### config.mk
export PLATFORM = asap7
export DESIGN_NAME = fft_result_unloader
export DESIGN_NICKNAME = d
export VERILOG_FILES = /design/src/rtl/fft_pkg.sv /design/src/rtl/fft_result_unloader_toggle_detect.sv /design/src/rtl/fft_result_unloader.sv
export SDC_FILE = /design/constraint.sdc
export NUM_CORES = 1
export LEC_CHECK = 0
export ABC_AREA = 1
export BUFFER_PORTS_ARGS = -buffer_cell BUFx4_ASAP7_75t_R
export CORE_ASPECT_RATIO = 2
export CORE_MARGIN = 1.2
export CORE_UTILIZATION = 35
export CORNER = WC
export CTS_BUF_LIST = BUFx16f_ASAP7_75t_R
export DETAILED_ROUTE_END_ITERATION = 7
export PLACE_DENSITY = 0.54
export SLEW_MARGIN = 10
export SYNTH_ARGS = -nofsm -noshare
export SYNTH_HDL_FRONTEND = slang
export SYNTH_SLANG_ARGS = --single-unit
### constraint.sdc
# times in ps, capacitances in fF
create_clock -name clk -period 610 [get_ports clk]
set_clock_uncertainty 5 [all_clocks]
set_input_delay 183 -clock clk [delete_from_list [all_inputs] [get_ports clk]]
set_output_delay 183 -clock clk [all_outputs]
set_load 10 [all_outputs]
### src/rtl/fft_pkg.sv
// Shared constants, FSM state type and bit-reversal helper for the FFT result unloader.
package fft_pkg;

  localparam int unsigned N_POINTS = 16;
  localparam int unsigned LOG2N    = 4;

  typedef enum logic [1:0] {
    IDLE   = 2'd0,
    WAIT   = 2'd1,
    STREAM = 2'd2
  } unload_state_t;

  function automatic logic [LOG2N-1:0] bitrev4(input logic [LOG2N-1:0] v);
    logic [LOG2N-1:0] r;
    r = '0;
    for (int unsigned b = 0; b < LOG2N; b++) begin
      r[b] = v[LOG2N-1-b];
    end
    return r;
  endfunction

endpackage

### src/rtl/fft_result_unloader_toggle_detect.sv
// Frame toggle detector: registers the core's frame flag and flags any level change.
module toggle_detect (
  input  logic clk,
  input  logic rst,
  input  logic flag,
  output logic toggle
);

  logic flag_q;

  always_ff @(posedge clk or negedge rst) begin
    if (!rst) flag_q <= 1'b0;
    else      flag_q <= flag;
  end

  assign toggle = flag ^ flag_q;

endmodule

### src/rtl/fft_result_unloader.sv
// Captures a 16-point complex FFT frame LATENCY edges after the core toggles its frame flag
// and streams it out over valid/ready. Define FFT_UNLOAD_BITREV_EN for bit-reversed read order.
module fft_result_unloader
  import fft_pkg::*;
#(
  parameter int unsigned LATENCY = 4,
  parameter int unsigned DATA_W  = 16
) (
  input  logic                       clk,
  input  logic                       rst,
  input  logic                       new_input_flag,
  input  logic [N_POINTS*DATA_W-1:0] fft_real,
  input  logic [N_POINTS*DATA_W-1:0] fft_imag,
  output logic                       out_valid,
  input  logic                       out_ready,
  output logic [DATA_W-1:0]          out_real,
  output logic [DATA_W-1:0]          out_imag,
  output logic [LOG2N-1:0]           out_index,
  output logic                       out_last,
  output logic                       busy,
  output logic                       overrun,
  input  logic                       clear_overrun
);

  localparam logic [7:0]       LAT_M1   = 8'(LATENCY - 1);
  localparam logic [LOG2N-1:0] LAST_IDX = LOG2N'(N_POINTS - 1);
  localparam logic [LOG2N-1:0] FIRST    = '0;

  unload_state_t state, state_d;

  logic                             toggle;
  logic [7:0]                       cnt;
  logic [LOG2N-1:0]                 idx;
  logic [LOG2N-1:0]                 idx_nx;
  logic [LOG2N-1:0]                 first_sel;
  logic [LOG2N-1:0]                 next_sel;
  logic [N_POINTS-1:0][DATA_W-1:0]  in_re;
  logic [N_POINTS-1:0][DATA_W-1:0]  in_im;
  logic [N_POINTS-1:0][DATA_W-1:0]  frame_re;
  logic [N_POINTS-1:0][DATA_W-1:0]  frame_im;
  logic                             capture;
  logic                             advance;
  logic                             final_xfer;
  logic                             restart;
  logic                             set_ov;

  function automatic logic [LOG2N-1:0] order_sel(input logic [LOG2N-1:0] i);
`ifdef FFT_UNLOAD_BITREV_EN
    return bitrev4(i);
`else
    return i;
`endif
  endfunction

  toggle_detect u_toggle_detect (
    .clk    (clk),
    .rst    (rst),
    .flag   (new_input_flag),
    .toggle (toggle)
  );

  assign in_re     = fft_real;
  assign in_im     = fft_imag;
  assign idx_nx    = idx + 1'b1;
  assign first_sel = order_sel(FIRST);
  assign next_sel  = order_sel(idx_nx);
  assign out_valid = (state == STREAM);
  assign busy      = (state != IDLE);

  always_ff @(posedge clk or negedge rst) begin
    if (!rst) state <= IDLE;
    else      state <= state_d;
  end

  always_comb begin
    state_d    = state;
    capture    = 1'b0;
    advance    = 1'b0;
    final_xfer = 1'b0;
    restart    = 1'b0;
    set_ov     = 1'b0;
    unique case (state)
      IDLE: begin
        if (toggle) begin
          state_d = WAIT;
          restart = 1'b1;
        end
      end
      WAIT: begin
        // A newer frame supersedes the pending one, even on the capture edge.
        if (toggle) begin
          restart = 1'b1;
          set_ov  = 1'b1;
        end else if (cnt == LAT_M1) begin
          state_d = STREAM;
          capture = 1'b1;
        end
      end
      STREAM: begin
        if (out_ready) begin
          if (idx == LAST_IDX) begin
            final_xfer = 1'b1;
            if (toggle) begin
              state_d = WAIT;
              restart = 1'b1;
            end else begin
              state_d = IDLE;
            end
          end else begin
            advance = 1'b1;
          end
        end
        if (toggle && !final_xfer) set_ov = 1'b1;
      end
      default: state_d = IDLE;
    endcase
  end

  always_ff @(posedge clk or negedge rst) begin
    if (!rst) begin
      cnt       <= '0;
      idx       <= '0;
      frame_re  <= '0;
      frame_im  <= '0;
      out_real  <= '0;
      out_imag  <= '0;
      out_index <= '0;
      out_last  <= 1'b0;
      overrun   <= 1'b0;
    end else begin
      if (restart)             cnt <= '0;
      else if (state == WAIT)  cnt <= cnt + 8'd1;

      // Output registers are preloaded with the next element so they stay stable under stall.
      if (capture) begin
        frame_re  <= in_re;
        frame_im  <= in_im;
        idx       <= '0;
        out_real  <= in_re[first_sel];
        out_imag  <= in_im[first_sel];
        out_index <= first_sel;
        out_last  <= 1'b0;
      end else if (advance) begin
        idx       <= idx_nx;
        out_real  <= frame_re[next_sel];
        out_imag  <= frame_im[next_sel];
        out_index <= next_sel;
        out_last  <= (idx_nx == LAST_IDX);
      end else if (final_xfer) begin
        idx       <= '0;
        out_last  <= 1'b0;
      end

      if (set_ov)             overrun <= 1'b1;
      else if (clear_overrun) overrun <= 1'b0;
    end
  end

endmodule
# Word-level counts from Yosys, hierarchy flattened
# Index checks and enable logic that the tools add are counted.
# word_totals
ff_bits	565
input_bits	517
# op_classes
addsub	2
order_cmp	1
eq_ne	10
n_mux	43
n_bitwise	1
reduce_logical	10
# op_table
operator	count
16-bit binary-select mux with 4-bit select	2
16-bit two-way mux	6
1-bit two-way mux	20
4-bit two-way mux	5
8-bit two-way mux	2
2-bit two-way mux	5
8-bit by 1-bit adder with 8-bit output (second input constant)	1
4-bit equality test (second input constant)	2
8-bit by 2-bit equality test with 1-bit output (second input constant)	1
2-bit nonzero test	4
2-bit != test (second input constant)	3
2-bit case mux with 3 select lines	1
4-bit by 5-bit < comparator with 1-bit output (second input constant)	1
5-bit AND reduction	1
4-bit by 1-bit adder with 4-bit output (second input constant)	1
2-bit by 1-bit != test with 1-bit output (second input constant)	2
1-bit case mux with 2 select lines	2
3-bit nonzero test	1
2-bit by 1-bit equality test with 1-bit output (second input constant)	1
2-bit equality test (second input constant)	1
2-bit zero test	1
2-bit OR reduction	1
1-bit logical AND	1
1-bit zero test	1
1-bit bitwise XOR	1

# Longest topological paths before layout
# Gate-level depths: netlist of run 1.
# logic_depth
word_depth	9
mapped_depth	11
ltp_nobuf	9

# Modules after synthesis
# From an unflattened synthesis of run 1, not the netlist that was laid out.
# hier_totals
cells_unflattened	2990
hier_area_um2	438.698
# by_module_without_submodules
mod	n_inst	cells_per_inst	area_per_inst_um2
fft_result_unloader	1	2987	438.100
toggle_detect	1	3	0.598

# Worst setup path before layout of run 1
# No wires, ideal clock.
# synth_timing
kind	input -> register
start	in new_input_flag
end	reg out_imag[10]
t_arrival_ps	495.4
t_required_ps	566.5
slack_ps	71.1
path_stages	8
n_path_buf	2
path_cell_list	XOR2x2 -> NAND3x2 -> NOR2x2 -> BUFx6f -> INVx2 -> BUFx2 -> OAI21x1 -> AOI21x1
# synth_between
elab_chain_cells	4
word_cells_on_any_way	5
# synth_rtl
item	line	rtl
start, declared	fft_result_unloader.sv:11	input logic new_input_flag,
1-bit bitwise XOR *	fft_result_unloader_toggle_detect.sv:16	assign toggle = flag ^ flag_q;
1-bit two-way mux *	fft_result_unloader.sv:91	if (toggle) begin
1-bit two-way mux *	fft_result_unloader.sv:82	unique case (state)
16-bit two-way mux or 2-bit nonzero test (tied branches)	-	
end signal, assigned	fft_result_unloader.sv:140	out_imag <= in_im[first_sel];
end signal, assigned	fft_result_unloader.sv:146	out_imag <= frame_im[next_sel];
end, declared	fft_result_unloader.sv:17	output logic [DATA_W-1:0] out_imag,
# Every way passes the cells marked *; elsewhere a longest branch is shown, timed or not.
# A chain may end at the register's enable or synchronous reset.

# Worst setup path in the final report of run 1
# layout_timing
start	reg idx[1]
end	reg out_imag[1]
# layout_between
elab_chain_cells	5
word_cells_on_any_way	10
# layout_rtl
item	line	rtl
start, declared	fft_result_unloader.sv:33	logic [LOG2N-1:0] idx;
start signal, assigned	fft_result_unloader.sv:144	idx <= idx_nx;
4-bit by 1-bit adder with 4-bit output or 4-bit equality test (tied branches)	fft_result_unloader.sv:64, fft_result_unloader.sv:101	
16-bit binary-select mux with 4-bit select or 1-bit two-way mux (tied branches)	fft_result_unloader.sv:146, fft_result_unloader.sv:101	
16-bit two-way mux (not written as such) or 1-bit two-way mux (tied branches)	fft_result_unloader.sv:146, fft_result_unloader.sv:100	
16-bit two-way mux or 1-bit two-way mux (tied branches)	fft_result_unloader.sv:143, fft_result_unloader.sv:82	
16-bit two-way mux or 2-bit nonzero test (tied branches)	-	
# Several ways; a longest one is shown, not always the timed one. The select of a mux whose other input is x is not followed.

==> qor.csv, run 1 <==
metric,value,unit
cts.htree.levels,1,
post_synth_instance_area,443.2,um2
worstPathMaxFanout,40,
numClockSinks,565,
area_growth,24.39,%
timing.fmax,1736,MHz
async_flop_share,1.000,
pin_count_of_the_biggest_net_entering_global_routing,71,
seq_power_share,0.335,
synth_cell_types,26,
tritoncts,built,
place.port_buffers,556,
worst_ir_drop_vdd,0.003252,V
wl_m3,7.100,mm
gp_congestion,0.5883,
run_status,completed,
m2_length,4.832,mm
layout_worst_path_cycle_share,0.9445,
post_route_cells_drive_above_1_share,0.1796,
worst_pin_slew,255.7,ps
synth.yosys.warnings,1,
num_io_pins,557,
switch_pwr,0.002236,W
start_util,0.3534,
fin_tns_setup,0,ps
worstRegToRegCells,8,
p_sw_frac,0.4423,
cp.arrival,655,ps
cts-buffers-inserted,30,
grt_pass1_wl,19.49,mm
synth-seq-cells,565,
hpwl,10.59,mm
max-cap-violations,0,
mostFrequentLayoutCell,NOR2x1_ASAP7_75t_R,
die_outline_area,1453,um2
crit_path_start,idx[1],
critical_path_max_stage_delay,102,ps
detail-route-antenna-nets,0,
residual_drc,0,
dr.first_iter.drc_count,632,
grt_setup_unrepaired,false,
insertedDiodeCount,0,
data_required_critical_path,688,ps
cellPowerDensity,9169,nW/um2
clk_latency,120,ps
reg2reg_setup_slack,34,ps
crit_path_start_kind,flip-flop,
static-leakage-power,5314,nW
globalRoute.totalOverflow,0,
dieHeight,52.72,um
clk_pwr_share,0.118,
detail_route.wl_per_cell,2.887,um
drt_pre_antenna_iters,3,
combinationalPowerShare,0.547,
layout_common_cells,"NOR2x1_ASAP7_75t_R, DFFASRHQNx1_ASAP7_75t_R, TIEHIx1_ASAP7_75t_R",
finalCriticalPeriod,576.1,ps
synth_area_per_cell,0.1389,um2
synth_ff_type,DFFASRHQNx1_ASAP7_75t_R,
grt_util_all_layers,0.1114,
timing.critical_path.buf_inv,2,
cp_slowest_cell,DFFASRHQNx1_ASAP7_75t_R,
detail_route.wirelength,13.76,mm
final-hold-violation-count,0,
synthesis.instances,3191,
die_w,27.56,um
ctsHoldBuffers,0,
first_global_vias,28680,
core_region_area,1254,um2
worst_slew_margin_rel,0.2008,
postLayoutSetupSlackWorst,33.87,ps
p_int,0.002814,W
endpoint_of_the_worst_slack_reg_to_reg_timing_path,out_imag[1],
dp_slack,7.582,ps
hp-class,input pin to asynchronous set/reset pin,
crit_chain,BUFx2 -> BUFx6f -> OAI22x1 -> NOR2x1 -> OAI21x1 -> AOI21x1 -> OAI21x1 -> AOI21x1,
cp-end-kind,flip-flop,
master_cell_of_the_clock_root_buffer,BUFx16f_ASAP7_75t_R,
timing.rr.start,idx[1],
crit_type,flip-flop to flip-flop,
synth_seq_area_share,0.4833,
cts.path.max_buffers,3,
route.m4.wl,1.238,mm
critical_path.top_delay_family,compound AO/OA/AOI/OAI gates,
std_cell_rows,185,
vias_per_cell,6.684,
count_of_pins_over_their_slew_limit,0,
dr_total_vias,31854,
clkSlewWorstSetupHoldPaths,25,ps
report.final.setup_viol,0,
finish.net_count,4797,
[stage by stage]
step / utilization / std cells / hold slack (ps) / power, W / cell area [um2]
2_1_floorplan: - / 3755 / 74.06 / 0.003858 / 467.9
4_1_cts: 0.4395 / 4766 / 46.37 / 0.005100 / 551.3
3_3_place_gp: 0.4299 / 4711 / 77.65 / 0.004490 / 539.2
5_1_grt: 0.4395 / 4766 / 48.46 / 0.005262 / 551.3
3_5_place_dp: 0.4299 / 4711 / 77.52 / 0.004498 / 539.2
6_report: 0.4395 / 4766 / 59.83 / 0.005055 / 551.3
[power by group through the flow]
| stage | logic (W) | clock network (W) | registers [W] |
|---|---|---|---|
| after floorplan | 0.00218 | 0 | 0.00168 |
| after global placement | 0.00278 | 0 | 0.00171 |
| after detailed placement | 0.00279 | 0 | 0.00171 |
| after CTS | 0.00280 | 0.000608 | 0.00170 |
| after global routing | 0.00291 | 0.000632 | 0.00172 |
| final | 0.00276 | 0.000598 | 0.00169 |
[synth_stat cells, types with 11 or more instances]
cell	instances	share of area
AOI21x1_ASAP7_75t_R	99	0.026
NOR3x1_ASAP7_75t_R	32	0.012
INVx1_ASAP7_75t_R	418	0.041
BUFx2_ASAP7_75t_R	172	0.028
OAI22x1_ASAP7_75t_R	128	0.042
DFFASRHQNx1_ASAP7_75t_R	565	0.48
AND3x1_ASAP7_75t_R	11	0.0022
NOR2x1_ASAP7_75t_R	681	0.13
AO21x1_ASAP7_75t_R	523	0.10
NAND2x1_ASAP7_75t_R	269	0.053
OAI21x1_ASAP7_75t_R	230	0.061
BUFx3_ASAP7_75t_R	37	0.0073
[how the worst max path moves through the flow]
stage	depth (start not counted)	endpoint	slack [ps]
4_1_cts	8	out_real[11]	9
5_1_grt	9	out_real[11]	6
3_5_place_dp	8	out_imag[1]	8
6_report	8	out_imag[1]	34
3_3_place_gp	8	out_imag[1]	10
2_1_floorplan	8	out_imag[10]	71
[layer usage]
layer,share of wire,global-route usage,vias to the layer above
M7,0,0,-
M6,0,0,0
M5,0.043,0.03112,0
M4,0.090,0.03361,285
M3,0.52,0.2429,1689
M2,0.35,0.2341,18146
M1,-,-,11734
[repair_timing]
item,4_1_cts,5_1_grt
gates cloned,0,0
setup buffers,0,0
pin swaps,0,0
gates resized for setup,1,2
setup endpoints to repair,1,6
[kinds of logic (layout without fill, tap and decap cells)]
family,Yosys count,after routing,share of synthesized area
AND/OR/NAND/NOR,1005,1005,0.2045
AO/OA/AOI/OAI,982,982,0.2325
buffers and inverters,635,1183,0.07856
flip-flops,565,565,0.4833
XOR/XNOR,3,3,0.001086
other,1,565,0.00009869
[state kept, by name, indices dropped and copies added, names as in the netlist]
| register | count |
|---|---|
| idx | 4 |
| out_real | 16 |
| state | 2 |
| u_toggle_detect.flag_q | 1 |
| overrun | 1 |
| cnt | 8 |
| frame_re | 256 |
| out_index | 4 |
| out_imag | 16 |
| out_last | 1 |
| frame_im | 256 |
[final cells by class]
cell class / count / area [um2]
timing repair buffer: 705 / 73.82
clock inverter: 24 / 2.100
tie: 565 / 24.71
inverter: 423 / 18.82
multi-input combinational: 1990 / 194.2
fill: 6594 / 702.9
clock buffer: 31 / 9.944
sequential: 565 / 214.2
tap: 463 / 13.50
Note: power is estimated with default switching activity, not from simulation.
==> inputs of run 2 (changes only) <==
Settings changed: PLACE_DENSITY 0.54 to unset, PLACE_DENSITY_LB_ADDON set to 0.2, SKIP_LAST_GASP set to 1.
==> qor.csv, run 2 (synthesized netlist as in run 1, its figures left out) <==
metric,value,unit
report.final.setup_viol,0,
die_outline_area,1453,um2
post_route_cells_drive_above_1_share,0.1813,
timing.rr.start,idx[1],
dieHeight,52.72,um
globalRoute.totalOverflow,0,
run_status,completed,
worst_slew_margin_rel,0.1904,
worstPathMaxFanout,6,
layout_worst_path_cycle_share,0.9524,
layout_top_registers,"frame_im: 256 flops, frame_re: 256 flops",
count_of_pins_over_their_slew_limit,0,
dr.first_iter.drc_count,592,
fin_tns_setup,0,ps
stdcell_area,551.3,um2
layout.area.seq,214.2,um2
area_growth,24.39,%
cp_slowest_cell,DFFASRHQNx1_ASAP7_75t_R,
cp-end-kind,output port,
filler_cell_count,6538,
first_global_vias,29122,
residual_drc,0,
numClockSinks,565,
crit_path_start_kind,flip-flop,
dr_total_vias,32024,
drt_pre_antenna_iters,4,
crit_chain,INVx1 -> NOR2x1 -> BUFx4,
layout_common_cells,"NOR2x1_ASAP7_75t_R, DFFASRHQNx1_ASAP7_75t_R, TIEHIx1_ASAP7_75t_R",
detail-route-antenna-nets,0,
crit_type,flip-flop to output port,
mostFrequentLayoutCell,NOR2x1_ASAP7_75t_R,
finalCriticalPeriod,581.0,ps
clkSlewWorstSetupHoldPaths,26,ps
worst_pin_slew,259.1,ps
master_cell_of_the_clock_root_buffer,BUFx16f_ASAP7_75t_R,
detail_route.wirelength,13.56,mm
place.detailed.instances,4710,
ctsHoldBuffers,0,
core_region_area,1254,um2
timing.fmax,1721,MHz
endpoint_of_the_worst_slack_reg_to_reg_timing_path,out_real[9],
hpwl,10.55,mm
critical_path_max_stage_delay,124,ps
max-cap-violations,0,
hp-class,input pin to asynchronous set/reset pin,
design_power_total,0.005094,W
grt_pass1_wl,19.35,mm
post-cts-setup-buffers,0,
cts.htree.levels,1,
worst_ir_drop_vdd,0.004844,V
finish.net_count,4799,
cts.path.max_buffers,3,
std_cell_rows,185,
die_w,27.56,um
data_required_critical_path,422,ps
cts-resized-gates,0,
fin_cells,4770,
multi_input_gate_area,194.2,um2
placedInstanceArea,538.2,um2
worstRegToRegCells,9,
tritoncts,built,
final-hold-violation-count,0,
insertedDiodeCount,0,
vias_per_cell,6.714,
start_util,0.3534,
place.port_buffers,556,
static-leakage-power,5284,nW
reg2reg_setup_slack,40,ps
clk_latency,124,ps
num_io_pins,557,
grt_util_all_layers,0.1100,
pin_count_of_the_biggest_net_entering_global_routing,71,
cp.arrival,393,ps
gp_congestion,0.5853,
cts-buffers-inserted,31,
detail_route.wl_per_cell,2.843,um
cellPowerDensity,9239,nW/um2
grt_setup_unrepaired,false,
run 2: cell types whose count changed in the layout (fill, tap and decap cells not counted), moves of 2 or more:
cell,before,now
INVx4_ASAP7_75t_R,5,3
CKINVDCx6p67_ASAP7_75t_R,2,0
BUFx2_ASAP7_75t_R,40,47
INVx5_ASAP7_75t_R,1,3
INVx1_ASAP7_75t_R,421,416
BUFx16f_ASAP7_75t_R,31,33
BUFx5_ASAP7_75t_R,16,22
BUFx3_ASAP7_75t_R,24,26
INVx2_ASAP7_75t_R,6,13
BUFx6f_ASAP7_75t_R,69,53
CKINVDCx8_ASAP7_75t_R,0,2
run 2: final cells by class:
type / instances / area share
sequential: 565 / 0.3885
multi-input combinational: 1990 / 0.3522
clock buffer: 31 / 0.01804
tie: 565 / 0.04483
inverter: 423 / 0.03409
tap: 463 / 0.02449
timing repair buffer: 706 / 0.1333
clock inverter: 27 / 0.004496
run 2: layer usage:
metal / GRT usage / wire length, um / vias to the layer above
M6: 0 / 0 / 0
M4: 0.03142 / 1229 / 270
M5: 0.02810 / 534 / 0
M1: - / - / 11740
M2: 0.2328 / 4734 / 18280
M3: 0.2417 / 7066 / 1734
M7: 0 / 0 / -
run 2: per-stage QoR:
step	worst slack (ps)	util	hold WS, ps
floorplan	71.12	-	74.06
global placement	16.23	0.4291	77.33
detailed placement	14.31	0.4291	78.42
CTS	10.71	0.4390	37.85
global route	1.084	0.4395	41.85
finish	29.05	0.4395	49.80
run 2: critical path, delay by kind of cell, from the launching register on:
family | cells | cell delay [ps]
buf+inv | 2 | 107
simple gates | 1 | 37
flops | 1 | 124
run 2: how the worst max path moves through the flow:
stage,from,to,slack (ps)
floorplan,new_input_flag,out_imag[10],71
global placement,out_ready,out_imag[12],16
detailed placement,out_ready,out_imag[12],14
CTS,state[0],out_valid,11
global route,state[0],out_valid,1
finish,state[0],out_valid,29
run 2: power by group:
part | leakage, nW | internal (W) | switching, W
Combinational | 3480 | 0.00112 | 0.00166
Sequential | 1560 | 0.00143 | 0.000267
Clock | 252 | 0.000289 | 0.000320
